## src/rtl/id_stage.sv

```systemverilog
`default_nettype none
// ============================================================================
// Module   : id_stage
// Desc     : RV32I decode stage feeding a one-entry ID/EX register, with a
//            per-register scoreboard that stalls on RAW/WAW hazards.
//            Optional macro ID_WB_FORWARD_EN bypasses same-cycle writebacks.
// Revision : 1.0
// ============================================================================
`ifndef WORD_WIDTH
`define WORD_WIDTH 32
`endif
`ifndef REG_ADDR_WIDTH
`define REG_ADDR_WIDTH 5
`endif

module id_stage #(
    parameter int WORD_WIDTH     = `WORD_WIDTH,
    parameter int REG_ADDR_WIDTH = `REG_ADDR_WIDTH
) (
    input  logic                      clk,
    input  logic                      rst,
    input  logic                      in_valid,
    output logic                      in_ready,
    input  logic [31:0]               in_instr,
    input  logic [WORD_WIDTH-1:0]     in_pc,
    output logic [REG_ADDR_WIDTH-1:0] rs1_addr,
    output logic [REG_ADDR_WIDTH-1:0] rs2_addr,
    input  logic [WORD_WIDTH-1:0]     rs1_val,
    input  logic [WORD_WIDTH-1:0]     rs2_val,
    input  logic                      wb_en,
    input  logic [REG_ADDR_WIDTH-1:0] wb_addr,
    input  logic [WORD_WIDTH-1:0]     wb_val,
    input  logic                      flush,
    output logic                      out_valid,
    input  logic                      out_ready,
    output logic [WORD_WIDTH-1:0]     out_pc,
    output logic [WORD_WIDTH-1:0]     out_rs1_val,
    output logic [WORD_WIDTH-1:0]     out_rs2_val,
    output logic [WORD_WIDTH-1:0]     out_imm,
    output logic [REG_ADDR_WIDTH-1:0] out_rd_addr,
    output logic                      out_rd_we,
    output logic [6:0]                out_opcode,
    output logic [2:0]                out_funct3,
    output logic                      out_funct7b5,
    output logic                      out_illegal
);
    localparam int         c_NREGS   = 1 << REG_ADDR_WIDTH;
    localparam logic [6:0] c_OP_R    = 7'b0110011;
    localparam logic [6:0] c_OP_IMM  = 7'b0010011;
    localparam logic [6:0] c_OP_LOAD = 7'b0000011;
    localparam logic [6:0] c_OP_JALR = 7'b1100111;
    localparam logic [6:0] c_OP_S    = 7'b0100011;
    localparam logic [6:0] c_OP_B    = 7'b1100011;
    localparam logic [6:0] c_OP_LUI  = 7'b0110111;
    localparam logic [6:0] c_OP_AUI  = 7'b0010111;
    localparam logic [6:0] c_OP_J    = 7'b1101111;

    typedef struct packed {
        logic [WORD_WIDTH-1:0]     pc;
        logic [WORD_WIDTH-1:0]     rs1_val;
        logic [WORD_WIDTH-1:0]     rs2_val;
        logic [WORD_WIDTH-1:0]     imm;
        logic [REG_ADDR_WIDTH-1:0] rd_addr;
        logic                      rd_we;
        logic [6:0]                opcode;
        logic [2:0]                funct3;
        logic                      funct7b5;
        logic                      illegal;
    } idex_t;

    idex_t                idex_q, idex_d;
    logic                 out_valid_q, out_valid_d;
    logic [c_NREGS-1:0]   sb_q, sb_d;

    logic [6:0]                w_opcode;
    logic [REG_ADDR_WIDTH-1:0] w_rd, w_rs1, w_rs2;
    logic w_is_r, w_is_i, w_is_s, w_is_b, w_is_u, w_is_j;
    logic w_uses_rs1, w_uses_rs2, w_rd_we, w_illegal;
    logic [31:0]               w_imm32;
    logic [WORD_WIDTH-1:0]     w_imm, w_rs1_op, w_rs2_op;
    logic w_out_wr, w_rs1_sb, w_rs2_sb, w_rs1_hz, w_rs2_hz, w_waw_hz, w_hazard;
    logic w_accept, w_issue;

    assign w_opcode = in_instr[6:0];
    assign w_rd     = REG_ADDR_WIDTH'(in_instr[11:7]);
    assign w_rs1    = REG_ADDR_WIDTH'(in_instr[19:15]);
    assign w_rs2    = REG_ADDR_WIDTH'(in_instr[24:20]);
    assign rs1_addr = w_rs1;
    assign rs2_addr = w_rs2;

    always_comb begin
        w_is_r = 1'b0;
        w_is_i = 1'b0;
        w_is_s = 1'b0;
        w_is_b = 1'b0;
        w_is_u = 1'b0;
        w_is_j = 1'b0;
        case (w_opcode)
            c_OP_R:                          w_is_r = 1'b1;
            c_OP_IMM, c_OP_LOAD, c_OP_JALR:  w_is_i = 1'b1;
            c_OP_S:                          w_is_s = 1'b1;
            c_OP_B:                          w_is_b = 1'b1;
            c_OP_LUI, c_OP_AUI:              w_is_u = 1'b1;
            c_OP_J:                          w_is_j = 1'b1;
            default: ;
        endcase
    end

    assign w_uses_rs1 = w_is_r | w_is_i | w_is_s | w_is_b;
    assign w_uses_rs2 = w_is_r | w_is_s | w_is_b;
    assign w_rd_we    = (w_is_r | w_is_i | w_is_u | w_is_j) && (w_rd != '0);
    assign w_illegal  = !(w_is_r | w_is_i | w_is_s | w_is_b | w_is_u | w_is_j);

    always_comb begin
        w_imm32 = 32'd0;
        if (w_is_i)
            w_imm32 = {{20{in_instr[31]}}, in_instr[31:20]};
        else if (w_is_s)
            w_imm32 = {{20{in_instr[31]}}, in_instr[31:25], in_instr[11:7]};
        else if (w_is_b)
            w_imm32 = {{19{in_instr[31]}}, in_instr[31], in_instr[7],
                       in_instr[30:25], in_instr[11:8], 1'b0};
        else if (w_is_u)
            w_imm32 = {in_instr[31:12], 12'd0};
        else if (w_is_j)
            w_imm32 = {{11{in_instr[31]}}, in_instr[31], in_instr[19:12],
                       in_instr[20], in_instr[30:21], 1'b0};
    end

    generate
        if (WORD_WIDTH > 32) begin : g_imm_wide
            assign w_imm = {{(WORD_WIDTH-32){w_imm32[31]}}, w_imm32};
        end else begin : g_imm_narrow
            assign w_imm = w_imm32[WORD_WIDTH-1:0];
        end
    endgenerate

    // A valid writer still sitting in the output register owns its rd too.
    assign w_out_wr = out_valid_q && idex_q.rd_we;

`ifdef ID_WB_FORWARD_EN
    logic w_rs1_fwd, w_rs2_fwd;
    assign w_rs1_fwd = wb_en && (wb_addr == w_rs1) && (w_rs1 != '0);
    assign w_rs2_fwd = wb_en && (wb_addr == w_rs2) && (w_rs2 != '0);
    assign w_rs1_sb  = sb_q[w_rs1] && !w_rs1_fwd;
    assign w_rs2_sb  = sb_q[w_rs2] && !w_rs2_fwd;
    assign w_rs1_op  = w_rs1_fwd ? wb_val : rs1_val;
    assign w_rs2_op  = w_rs2_fwd ? wb_val : rs2_val;
`else
    logic w_unused_wb;
    assign w_unused_wb = ^wb_val;
    assign w_rs1_sb    = sb_q[w_rs1];
    assign w_rs2_sb    = sb_q[w_rs2];
    assign w_rs1_op    = rs1_val;
    assign w_rs2_op    = rs2_val;
`endif

    assign w_rs1_hz = w_uses_rs1 && (w_rs1 != '0) &&
                      (w_rs1_sb || (w_out_wr && idex_q.rd_addr == w_rs1));
    assign w_rs2_hz = w_uses_rs2 && (w_rs2 != '0) &&
                      (w_rs2_sb || (w_out_wr && idex_q.rd_addr == w_rs2));
    assign w_waw_hz = w_rd_we && (sb_q[w_rd] || (w_out_wr && idex_q.rd_addr == w_rd));
    assign w_hazard = w_rs1_hz || w_rs2_hz || w_waw_hz;

    assign in_ready = !rst && !flush && (!out_valid_q || out_ready) && !w_hazard;
    assign w_accept = in_valid && in_ready;
    assign w_issue  = out_valid_q && out_ready && !flush;

    always_comb begin
        idex_d      = idex_q;
        out_valid_d = out_valid_q;
        sb_d        = sb_q;
        if (w_accept) begin
            idex_d.pc       = in_pc;
            idex_d.rs1_val  = w_rs1_op;
            idex_d.rs2_val  = w_rs2_op;
            idex_d.imm      = w_imm;
            idex_d.rd_addr  = w_rd;
            idex_d.rd_we    = w_rd_we;
            idex_d.opcode   = w_opcode;
            idex_d.funct3   = in_instr[14:12];
            idex_d.funct7b5 = in_instr[30];
            idex_d.illegal  = w_illegal;
            out_valid_d     = 1'b1;
        end else if (flush || w_issue) begin
            out_valid_d = 1'b0;
        end
        // Clear before set: a same-cycle set belongs to the newer writer.
        if (wb_en && wb_addr != '0)
            sb_d[wb_addr] = 1'b0;
        if (w_issue && idex_q.rd_we)
            sb_d[idex_q.rd_addr] = 1'b1;
    end

    always_ff @(posedge clk) begin
        if (rst) begin
            idex_q      <= '0;
            out_valid_q <= 1'b0;
            sb_q        <= '0;
        end else begin
            idex_q      <= idex_d;
            out_valid_q <= out_valid_d;
            sb_q        <= sb_d;
        end
    end

    assign out_valid    = out_valid_q;
    assign out_pc       = idex_q.pc;
    assign out_rs1_val  = idex_q.rs1_val;
    assign out_rs2_val  = idex_q.rs2_val;
    assign out_imm      = idex_q.imm;
    assign out_rd_addr  = idex_q.rd_addr;
    assign out_rd_we    = idex_q.rd_we;
    assign out_opcode   = idex_q.opcode;
    assign out_funct3   = idex_q.funct3;
    assign out_funct7b5 = idex_q.funct7b5;
    assign out_illegal  = idex_q.illegal;

endmodule

`default_nettype wire

```

## config.mk

```make
export PLATFORM = ihp-sg13g2
export DESIGN_NAME = id_stage
export DESIGN_NICKNAME = d
export VERILOG_FILES = /design/src/rtl/id_stage.sv
export SDC_FILE = /design/constraint.sdc
export NUM_CORES = 1
export LEC_CHECK = 0
export BUFFER_PORTS_ARGS = -buffer_cell sg13g2_buf_4
export CORE_UTILIZATION = 35
export DETAILED_ROUTE_END_ITERATION = 6
export GPL_ROUTABILITY_DRIVEN = 0
export PLACE_DENSITY = 0.57
export SLEW_MARGIN = 20
export SYNTH_ARGS = -nofsm -noshare
export SYNTH_HDL_FRONTEND = slang
export SYNTH_SLANG_ARGS = --single-unit
export TNS_END_PERCENT = 20
```

## constraint.sdc

```tcl
create_clock -name clk -period 2 [get_ports clk]
set_input_delay 0.2 -clock clk [delete_from_list [all_inputs] [get_ports clk]]
set_output_delay 0.2 -clock clk [all_outputs]
set_load 0.005 [all_outputs]
```

* Yosys cells after proc, flatten, opt, wreduce, memory -nomap -nowiden *
Index checks and enable logic that the tools add are counted.

cells by class
  $lt $le $gt $ge = 7
  reductions and logical operators = 39
  eq/ne operators = 12
  multiplexer cells = 25
  bitwise logic cells = 12

operators by type and width
  operator            count
  $mux 32             7
  $and 32x32->32      1
  $not 32->32         1
  $or 32x32->32       1
  $lt 5x6->1 const B  5
  $eq 7x6->1 const B  3
  $eq 7x7->1 const B  3
  $logic_and 1x1->1   20
  $reduce_bool 5->1   4
  $bmux 1 s5          3
  $eq 5x5->1          3
  $eq 7x5->1 const B  2
  $mux 1              13
  $demux 1 s5         2
  $ge 5x1->1 const B  2
  $or 1x1->1          9
  $eq 7x2->1 const B  1
  $logic_or 1x1->1    7
  $logic_not 1->1     5
  $reduce_or 3->1     1
  $reduce_bool 2->1   1
  $reduce_or 2->1     1

word-level totals
  register bits = 179
  output and inout bits = 158
  input port bits = 171
  word-level logic and storage cells = 107

* Depth between registers and ports, before layout *
Gate-level depths: netlist of the first run.

  depth in word-level cells = 14
  depth in mapped cells = 12
  gate-level depth less buffers = 7

* Worst setup path after synthesis of the first run *
Ideal clock, no wire load.

  kind = input-to-reg
  start point = in in_instr[20]
  end point = reg idex_q (netlist bit out_imm[25])
  stages = 12
  data required time = 1882 ps
  arrival time = 1516 ps
  buffers on the path = 5
  library setup time = 118 ps
  path slack = 366 ps
  cells stage by stage = buf_8 > buf_16 > mux4_1 > mux4_1 > inv_2 > a21oi_2 > a22oi_1 > nand3_1 > buf_8 > buf_16 > buf_16 > mux2_1

on the way
  word-level cells in the longest chain between the ends = 9
  elaborated cells between the ends (all ways) = 13
  those cells by class = 1 x eq/ne; 2 x mux; 10 x reduce/logical

ends and longest elaborated chain
  element                                                            line      text
  start: declaration                                                 24        input logic [31:0] in_instr,
  $bmux 1 s5 or $eq 5x5->1 (tied branches)                           153, 161
  $mux 1 (implied by the code) or $logic_and 1x1->1 (tied branches)  153, 161
  $logic_or 1x1->1                                                   161       (w_rs2_sb || (w_out_wr && idex_q.rd_addr == w_rs2));
  $logic_and 1x1->1 (*)                                              160       assign w_rs2_hz = w_uses_rs2 && (w_rs2 != '0) &&
  $logic_or 1x1->1 (*) (2 in a row)                                  163       assign w_hazard = w_rs1_hz || w_rs2_hz || w_waw_hz;
  $logic_not 1->1 (*)                                                165       assign in_ready = !rst && !flush && (!out_valid_q || out_ready) && !w_hazard;
  $logic_and 1x1->1 (*)                                              165
  $logic_and 1x1->1 (*)                                              166       assign w_accept = in_valid && in_ready;
  end signal: assignment                                             201       idex_q <= idex_d;
  end: declaration                                                   71        idex_t idex_q, idex_d;

Every way passes the cells marked *; elsewhere a longest branch is shown, timed or not. The select of a mux whose other input is x is not followed.
A chain may end at the register's enable or synchronous reset.

* Worst setup path after layout of the first run *
  start point = reg sb_q[17]
  end point = out in_ready

on the way
  word-level cells in the longest chain between the ends = 8
  elaborated cells between the ends (all ways) = 16
  those cells by class = 6 x mux; 10 x reduce/logical

ends and longest elaborated chain
  element                                      line      text
  start: declaration                           73        logic [c_NREGS-1:0] sb_q, sb_d;
  start signal: assignment                     199       sb_q <= '0;
  start signal: assignment                     203       sb_q <= sb_d;
  $bmux 1 s5, on equally long branches         152, 153
  $mux 1, on equally long branches             152, 153
  $logic_or 1x1->1, on equally long branches   159, 161
  $logic_and 1x1->1, on equally long branches  158, 160
  $logic_or 1x1->1                             163
  $logic_or 1x1->1 (*)                         163
  $logic_not 1->1 (*)                          165
  $logic_and 1x1->1 (*)                        165
  end: declaration                             23        output logic in_ready,

Marked as above.

==> results of run 1 <==
[metal layers]
metal	vias to the layer above	global-route usage, %	part of all wire (%)
Metal4	2	0.02492	1.8
Metal2	3693	20.02	51
Metal5	-	0	0.0044
Metal3	93	14.52	47
Metal1	4411	-	-
[metrics by stage]
step | area, um2 | setup slack, ps
CTS | 26150 | 63.70
global placement | 23350 | 98.06
finish | 26460 | 183.1
detailed placement | 23350 | 67.83
floorplan | 19470 | 366.0
global route | 26460 | 28.44
[what timing repair did]
action                                  in CTS  in global routing
hold buffers                                75                 19
endpoints found under the setup margin       0                  1
gates resized for setup                      0                  1
hold endpoints to repair                    75                 19
[power by group through the flow]
stage                     registers (W)  clock network (W)  logic (W)
final                           0.00515            0.00364    0.00120
after global routing            0.00516            0.00389    0.00129
after CTS                       0.00515            0.00371    0.00118
after detailed placement        0.00520                  0    0.00108
after global placement          0.00519                  0    0.00107
after floorplan                 0.00518                  0   0.000618
[final timing paths]
path	endpoint	slack [ps]	cells after the start
max reg2reg	out_rd_addr[1]$_SDFFE_PP0P_	250	9
max	in_ready	180	8
min reg2reg	out_illegal$_SDFFE_PP0P_	320	2
min	out_rs2_val[5]$_SDFFE_PP0P_	20	2
[area by class of cell]
type | instances | share of cell area (%)
clock buffer | 49 | 5.685
timing repair buffer | 489 | 25.85
clock inverter | 13 | 0.2675
multi-input combinational | 638 | 29.71
tie | 179 | 4.910
sequential | 179 | 33.15
inverter | 20 | 0.4183
[synthesized netlist by cell type, types with 2 or more instances]
| library cell | number | area share [%] |
|---|---|---|
| inv_1 | 19 | 0.57 |
| nor2_1 | 54 | 2.2 |
| nor4_1 | 5 | 0.30 |
| or4_1 | 2 | 0.16 |
| or3_2 | 2 | 0.16 |
| a22oi_1 | 17 | 1.0 |
| a21oi_1 | 53 | 2.6 |
| nand3_1 | 14 | 0.70 |
| and2_1 | 5 | 0.25 |
| and4_1 | 2 | 0.16 |
| a21o_1 | 2 | 0.14 |
| buf_4 | 10 | 0.80 |
| and3_1 | 4 | 0.28 |
| nor3_1 | 17 | 0.85 |
| buf_8 | 17 | 2.2 |
| mux4_1 | 19 | 4.0 |
| xor2_1 | 10 | 0.80 |
| mux2_2 | 11 | 1.2 |
| buf_1 | 41 | 1.6 |
| mux2_1 | 145 | 14 |
| a221oi_1 | 3 | 0.24 |
| xnor2_1 | 5 | 0.40 |
| dlygate4sd2_1 | 5 | 0.40 |
| nand4_1 | 7 | 0.42 |
| nand2_1 | 35 | 1.4 |
| buf_16 | 10 | 2.5 |
| nand3b_1 | 5 | 0.35 |
| nand2b_1 | 26 | 1.3 |
| dfrbpq_1 | 179 | 48 |
| buf_2 | 7 | 0.35 |
| nor2b_1 | 158 | 7.9 |
| o21ai_1 | 32 | 1.6 |
[sequential cells by signal, indices dropped and copies added (netlist names), 3 cells and up]
| signal | cells |
|---|---|
| out_imm | 32 |
| out_opcode | 7 |
| sb_q | 32 |
| out_pc | 32 |
| out_rs1_val | 32 |
| out_funct3 | 3 |
| out_rd_addr | 5 |
| out_rs2_val | 32 |
[cell families after synthesis]
| logic type | Yosys count | synth area share [%] |
|---|---|---|
| AOI/OAI and AO/OA | 108 | 5.715 |
| buffers and inverters | 110 | 8.492 |
| muxes | 175 | 19.66 |
| and+or+nand+nor | 340 | 16.67 |
| xor gates and xnor gates | 15 | 1.198 |
| other | 1 | 0.03992 |
| DFF | 179 | 48.23 |
==> flow_summary.yaml, run 1 <==
sta:
  period_needed_ps: 1817
  setup_viol: 0
  whs_ps: 23.88
  slew_headroom_pct: 81.38
  fin_skew_ps: 9.656
  max_freq_mhz: 550.4
  worst_slew_pin_slew_ps: 467.0
  fanout_violations: 1
  finalHoldViolCount: 0
  fin_crit_sh_pct: 90.85
  rsz0062_at_grt: "false"
  final_max_slew_viol_count: 0
  setup_tns_ps: 0
finish:
  fin_nets: 1727
  final_core_util_pct: 52.14
  nFillCells: 2798
  seqCellArea_um2: 8771
  layout_common_cells: "buf_4, tiehi, dfrbpq_1"
  multiInputGateArea_um2: 7862
  fin_cells: 1567
  layout_commonest_cell: "buf_4"
  drive_gt1_share_pct: 25.21
  antennaDiodeCount: 0
  syn_to_final_growth_pct: 45.51
clocking:
  clk_pin_slew_ps: 30
  cts_tree: "built"
  insertion_delay_ps: 380
  clkSinkCount: 179
  clockBufferDepth: 3
  postCtsSetupBuffers: 0
  clockRootBuffer: "buf_8"
  cts_buffers: 49
  htree_levels: 5
die:
  die-area_um2: 69130
  core_area_um2: 50740
  fp.dieH_um: 262.9
  initial_core_util_pct: 35.83
  rows: 59
  die_w_um: 262.9
  n_tap_cell: 0
  ios: 329
detailed_routing:
  wl_metal4_um: 799
  antenna_left: 0
  wl_metal3_um: 21320
  wire_per_inst_um: 28.83
  drt_iter0_drc: 353
  wl_um: 45180
  wl_metal2_um: 23060
  vias: 8199
  first_pass_iters: 4
  route.detailed.drc: 0
  vias_per_cell: 5.232
global_routing:
  grt_pass1_wl_um: 67360
  grt_pass1_vias: 8946
  grt_max_degree: 17
  gr-total-overflow: 0
  antenna_found_initial: 0
  track_usage_pct: 8.520
critical_path:
  end_kind: "output port"
  crit_chain: "mux2_1 -> a21oi_1 -> and4_1 -> a22oi_1 -> o21ai_1 -> buf_1 -> and2_1 -> buf_4"
  slowest_delay_ps: 210
  start_kind: "flop"
  crit_start: "sb_q[17]$_SDFF_PP0_"
  cp_num_buf_inv: 2
  timing.rr.start: "out_rd_addr[1]$_SDFFE_PP0P_"
  crit_required_ps: 1800
  cp_max_fo: 4
  crit_family: "compound AO/OA/AOI/OAI gates"
  crit_type: "flop to output port"
  crit_arrival_ps: 1620
  cpMaxStageDelayCell: "dfrbpq_1"
pwr:
  power_frac_clock_pct: 36.4
  p_seq_share_pct: 51.6
  power_leakage_nw: 1740
  combPwrFrac_pct: 12.0
  vdd_drop_max_mv: 15.13
  power_w: 0.009987
  netSwitchingFraction_pct: 17.39
  net-switching-power_w: 0.001737
  internal-power_w: 0.008249
  p_per_area_nw_per_um2: 377.5
synthesis:
  ys_ff_latch: 179
  ys_warn_count: 1
  yosysSeqAreaShare_pct: 48.23
  synth-main-ff-cell: "dfrbpq_1"
  syn_avg_cell_area_um2: 19.59
  synth.cell_area_um2: 18180
  synthCells: 928
  synth_cell_types: 39
outcome:
  status: "finished, violations left"
  violations: "max-fanout violations"
job:
  maxCapViolations: 0
worst_hold_path:
  hp-start: "rs2_val[5]"
  hold_path.class: "primary input to flop"
placed_design:
  dp.final_hpwl_um: 35350
  port_buffers: 296
  dp.cells: 1411
No activity file was read; power rests on OpenSTA's default activity.
==> run 2, diff against run 1 <==
Settings changed: PLACE_DENSITY 0.57 to 0.68, REMOVE_ABC_BUFFERS from default to 1.
==> flow_summary.yaml, run 2 (synthesis results as in run 1) <==
sta:
  fanout_violations: 1
  setup_tns_ps: 0
  finalHoldViolCount: 0
  slew_headroom_pct: 82.62
  period_needed_ps: 1821
  finalWorstSetupSlack_ps: 179.0
  setup_viol: 0
  worst_slew_pin_slew_ps: 435.7
  rsz0062_at_grt: "false"
  final_max_slew_viol_count: 0
  fin_crit_sh_pct: 91.05
  max_freq_mhz: 549.2
  fin_skew_ps: 7.720
finish:
  drive_gt1_share_pct: 24.89
  layout_common_cells: "buf_4, dfrbpq_1, tiehi"
  layout_commonest_cell: "buf_4"
  antennaDiodeCount: 0
  final_area_um2: 26150
  syn_to_final_growth_pct: 43.80
  fin_nets: 1719
  nFillCells: 2781
  seqCellArea_um2: 8769
  multiInputGateArea_um2: 7862
detailed_routing:
  drt_iter0_drc: 383
  vias: 8170
  wire_per_inst_um: 28.09
  route.detailed.drc: 0
  vias_per_cell: 5.241
  wl_um: 43790
  first_pass_iters: 4
  antenna_left: 0
global_routing:
  antenna_found_initial: 0
  grt_pass1_wl_um: 65650
  grt_pass1_vias: 9020
  track_usage_pct: 8.215
  grt_max_degree: 17
  gr-total-overflow: 0
die:
  fp.dieH_um: 262.9
  die-area_um2: 69130
  ios: 329
  core_area_um2: 50740
  n_tap_cell: 0
  die_w_um: 262.9
  initial_core_util_pct: 35.83
  rows: 59
pwr:
  vdd_drop_max_mv: 8.710
  combPwrFrac_pct: 11.7
  p_per_area_nw_per_um2: 379.9
  internal-power_w: 0.008217
  power_frac_clock_pct: 36.4
  netSwitchingFraction_pct: 17.24
  power_leakage_nw: 1761
  p_seq_share_pct: 51.9
  net-switching-power_w: 0.001713
clocking:
  clockRootBuffer: "buf_8"
  postCtsSetupBuffers: 0
  clk_pin_slew_ps: 30
  insertion_delay_ps: 370
  post_cts_resized: 0
  clkSinkCount: 179
  cts_buffers: 49
  clockBufferDepth: 3
  htree_levels: 5
  cts_tree: "built"
critical_path:
  ff2ff_path_depth: 10
  timing.rr.start: "out_rd_addr[2]$_SDFFE_PP0P_"
  crit_start: "out_rd_addr[2]$_SDFFE_PP0P_"
  r2r_slack_ps: 180
  crit_required_ps: 2250
  r2r_end: "out_rs1_val[9]$_SDFFE_PP0P_"
  end_kind: "flop"
  crit_arrival_ps: 2070
  crit_type: "flop to flop"
  start_kind: "flop"
  timing.critical_path.to: "out_rs1_val[9]$_SDFFE_PP0P_"
  cp_max_fo: 8
placed_design:
  pre_cts_ws_ps: -22.78
  port_buffers: 296
  dp.final_hpwl_um: 34010
  place_area_um2: 23130
worst_hold_path:
  hold_path.class: "primary input to flop"
job:
  maxCapViolations: 0
outcome:
  status: "finished, violations left"
  violations: "max-fanout violations"
run 2: repair_timing:
| item | in CTS | in global routing |
|---|---|---|
| endpoints found under the setup margin | 0 | 0 |
| hold buffers | 68 | 20 |
| endpoints found under the hold margin | 68 | 20 |
run 2: layout make-up:
| class | instances | area share [%] |
|---|---|---|
| Tie cell | 179 | 4.969 |
| Sequential cell | 179 | 33.54 |
| Clock buffer | 49 | 5.753 |
| Clock inverter | 13 | 0.2706 |
| Multi-Input combinational cell | 638 | 30.07 |
| Inverter | 20 | 0.4233 |
| Timing Repair Buffer | 481 | 24.98 |
run 2: how the worst min path moves through the flow:
stage,from,to,slack [ps],cells after the start
after global placement,out_illegal$_SDFFE_PP0P_,out_illegal$_SDFFE_PP0P_,300,2
after global routing,in_pc[11],out_pc[11]$_SDFFE_PP0P_,0.5,2
after detailed placement,out_illegal$_SDFFE_PP0P_,out_illegal$_SDFFE_PP0P_,300,2
final,in_pc[11],out_pc[11]$_SDFFE_PP0P_,30,2
after floorplan,rst,out_valid$_SDFFE_PP0P_,250,1
after CTS,rs2_val[28],out_rs2_val[28]$_SDFFE_PP0P_,0.0002,2
run 2: routing by layer:
| metal | routed length [um] | share of wire [%] | GRT usage [%] | vias up |
|---|---|---|---|---|
| Metal5 | 20 | 0.046 | 0 | - |
| Metal4 | 775 | 1.8 | 0.1682 | 6 |
| Metal3 | 20480 | 47 | 14.03 | 113 |
| Metal2 | 22520 | 51 | 19.13 | 3659 |
| Metal1 | - | - | - | 4392 |
run 2: worst max-delay path: stages, from the launching register on:
cell and delay [ps]:
dfrbpq_1 220, xor2_1 120, nor4_1 200, a21oi_1 120, a221oi_1 190, a22oi_1 130
nand3_1 100, buf_8 120, buf_4 120, buf_1 180, mux2_1 210
run 2: through the flow:
| step | util, % | hold slack, ps | std cells | total power (W) |
|---|---|---|---|---|
| floorplan | - | 252.7 | 1016 | 0.005821 |
| global placement | 45.59 | 295.3 | 1409 | 0.006229 |
| detailed placement | 45.59 | 297.9 | 1409 | 0.006241 |
| CTS | 50.88 | 0.0001943 | 1539 | 0.009990 |
| global route | 51.53 | 0.4708 | 1559 | 0.01028 |
| finish | 51.53 | 28.27 | 1559 | 0.009932 |
run 2: power by group through the flow:
stage / Sequential, W / Combinational [W] / Clock (W)
after global routing: 0.00517 / 0.00125 / 0.00387
after floorplan: 0.00518 / 0.000639 / 0
after detailed placement: 0.00520 / 0.00104 / 0
after global placement: 0.00519 / 0.00103 / 0
after CTS: 0.00515 / 0.00113 / 0.00370
final: 0.00515 / 0.00117 / 0.00361
==> run 3, diff against run 2 <==
Settings changed: CORE_MARGIN from default to 22, CORE_UTILIZATION 35 to 45, PLACE_DENSITY 0.68 to 0.81.
==> flow_summary.yaml, run 3 (synthesis results as in run 1) <==
outcome:
  status: "finished, violations left"
  violations: "max-fanout violations"
job:
  maxCapViolations: 0
critical_path:
  slowest_delay_ps: 230
  path_depth: 10
  crit_family: "buffers and inverters"
  cpMaxStageDelayCell: "dfrbpq_1"
  timing.critical_path.to: "out_rs2_val[8]$_SDFFE_PP0P_"
  crit_chain: "xor2_1 -> nor4_1 -> a21oi_1 -> a221oi_1 -> a22oi_1 -> nand3_1 -> buf_1 -> buf_4 -> buf_1 -> mux2_1"
  crit_type: "flop to flop"
  end_kind: "flop"
  timing.rr.start: "out_rd_addr[2]$_SDFFE_PP0P_"
  crit_required_ps: 2250
  r2r_end: "out_rs2_val[8]$_SDFFE_PP0P_"
  cp_num_buf_inv: 3
  r2r_slack_ps: 120
  ff2ff_path_depth: 10
  cp_common_cell: "buf_1"
  cp_max_fo: 8
  start_kind: "flop"
  crit_arrival_ps: 2130
  crit_start: "out_rd_addr[2]$_SDFFE_PP0P_"
detailed_routing:
  wl_um: 45130
  wl_metal2_um: 23670
  drt_iter0_drc: 501
  antenna_left: 0
  wl_metal3_um: 20580
  vias_per_cell: 5.399
  wl_metal4_um: 882
  vias: 8277
  first_pass_iters: 4
  route.detailed.drc: 0
  wire_per_inst_um: 29.44
placed_design:
  port_buffers: 296
  dp.final_hpwl_um: 34630
  dp.cells: 1406
sta:
  setup_tns_ps: 0
  fin_skew_ps: 8.164
  setup_viol: 0
  fin_crit_sh_pct: 94.24
  rsz0062_at_grt: "false"
  worst_slew_pin_slew_ps: 451.7
  final_max_slew_viol_count: 0
  fanout_violations: 1
  max_freq_mhz: 530.6
  finalHoldViolCount: 0
  period_needed_ps: 1885
  slew_headroom_pct: 81.99
die:
  n_tap_cell: 0
  ios: 329
  core_area_um2: 39440
  rows: 52
  die-area_um2: 60030
  initial_core_util_pct: 46.10
  die_w_um: 245.0
  fp.dieH_um: 245.0
clocking:
  clkSinkCount: 179
  holdBufCountCts: 38
  postCtsSetupBuffers: 0
  htree_levels: 5
  clk_pin_slew_ps: 30
  cts_tree: "built"
  clockBufferDepth: 3
  clockRootBuffer: "buf_8"
  cts_buffers: 49
  insertion_delay_ps: 370
  post_cts_resized: 0
finish:
  antennaDiodeCount: 0
  drive_gt1_share_pct: 25.31
  layout_commonest_cell: "buf_4"
  seqCellArea_um2: 8769
  multiInputGateArea_um2: 7862
  fin_cells: 1533
  syn_to_final_growth_pct: 42.08
  layout_common_cells: "buf_4, dfrbpq_1, tiehi"
  nFillCells: 1823
  fin_nets: 1693
global_routing:
  gr-total-overflow: 0
  antenna_found_initial: 0
  grt_max_degree: 17
  grt_pass1_vias: 8853
  track_usage_pct: 9.489
  grt_pass1_wl_um: 65600
pwr:
  vdd_drop_max_mv: 10.37
  power_leakage_nw: 1085
  p_per_area_nw_per_um2: 383.6
  power_w: 0.009910
worst_hold_path:
  hold_path.class: "primary input to flop"
run 3: report_power, final:
part	switching (W)	total [W]	internal [W]
registers	0.0000746	0.00516	0.00508
logic	0.000429	0.00116	0.000725
clock network	0.00120	0.00360	0.00239
total	0.00171	0.00991	0.00820
run 3: worst min path at each step:
stage,to,from,cells after the start
after floorplan,out_valid$_SDFFE_PP0P_,rst,1
after global placement,sb_q[0]$_SDFF_PP0_,sb_q[0]$_SDFF_PP0_,2
after detailed placement,out_illegal$_SDFFE_PP0P_,out_illegal$_SDFFE_PP0P_,2
after CTS,out_rs2_val[24]$_SDFFE_PP0P_,rs2_val[24],2
after global routing,out_funct3[0]$_SDFFE_PP0P_,in_instr[12],2
final,out_pc[11]$_SDFFE_PP0P_,in_pc[11],2
run 3: cell type report:
class,instances,area share (%)
clock inverter,13,0.2739
multi-input combinational,638,30.43
timing repair buffer,455,24.07
inverter,20,0.4284
sequential,179,33.94
clock buffer,49,5.822
tie,179,5.029
run 3: metal layers:
| layer | part of all wire, % | GRT usage, % | vias up |
|---|---|---|---|
| Metal1 | - | - | 4338 |
| Metal2 | 52 | 22.81 | 3793 |
| Metal3 | 46 | 15.74 | 146 |
| Metal4 | 2.0 | 0.1505 | 0 |
| Metal5 | 0 | 0 | - |
run 3: metrics by stage:
| step | worst slack, ps | hold slack [ps] | area (um2) | utilization [%] |
|---|---|---|---|---|
| final | 115.3 | 25.69 | 25830 | 65.50 |
| after global routing | 21.01 | 0.4785 | 25830 | 65.50 |
| after CTS | 131.9 | 0.4243 | 25390 | 64.39 |
| after detailed placement | 58.49 | 308.9 | 23200 | 58.82 |
| after global placement | 71.98 | 310.3 | 23200 | 58.82 |
| after floorplan | -4130 | 252.7 | 18040 | - |
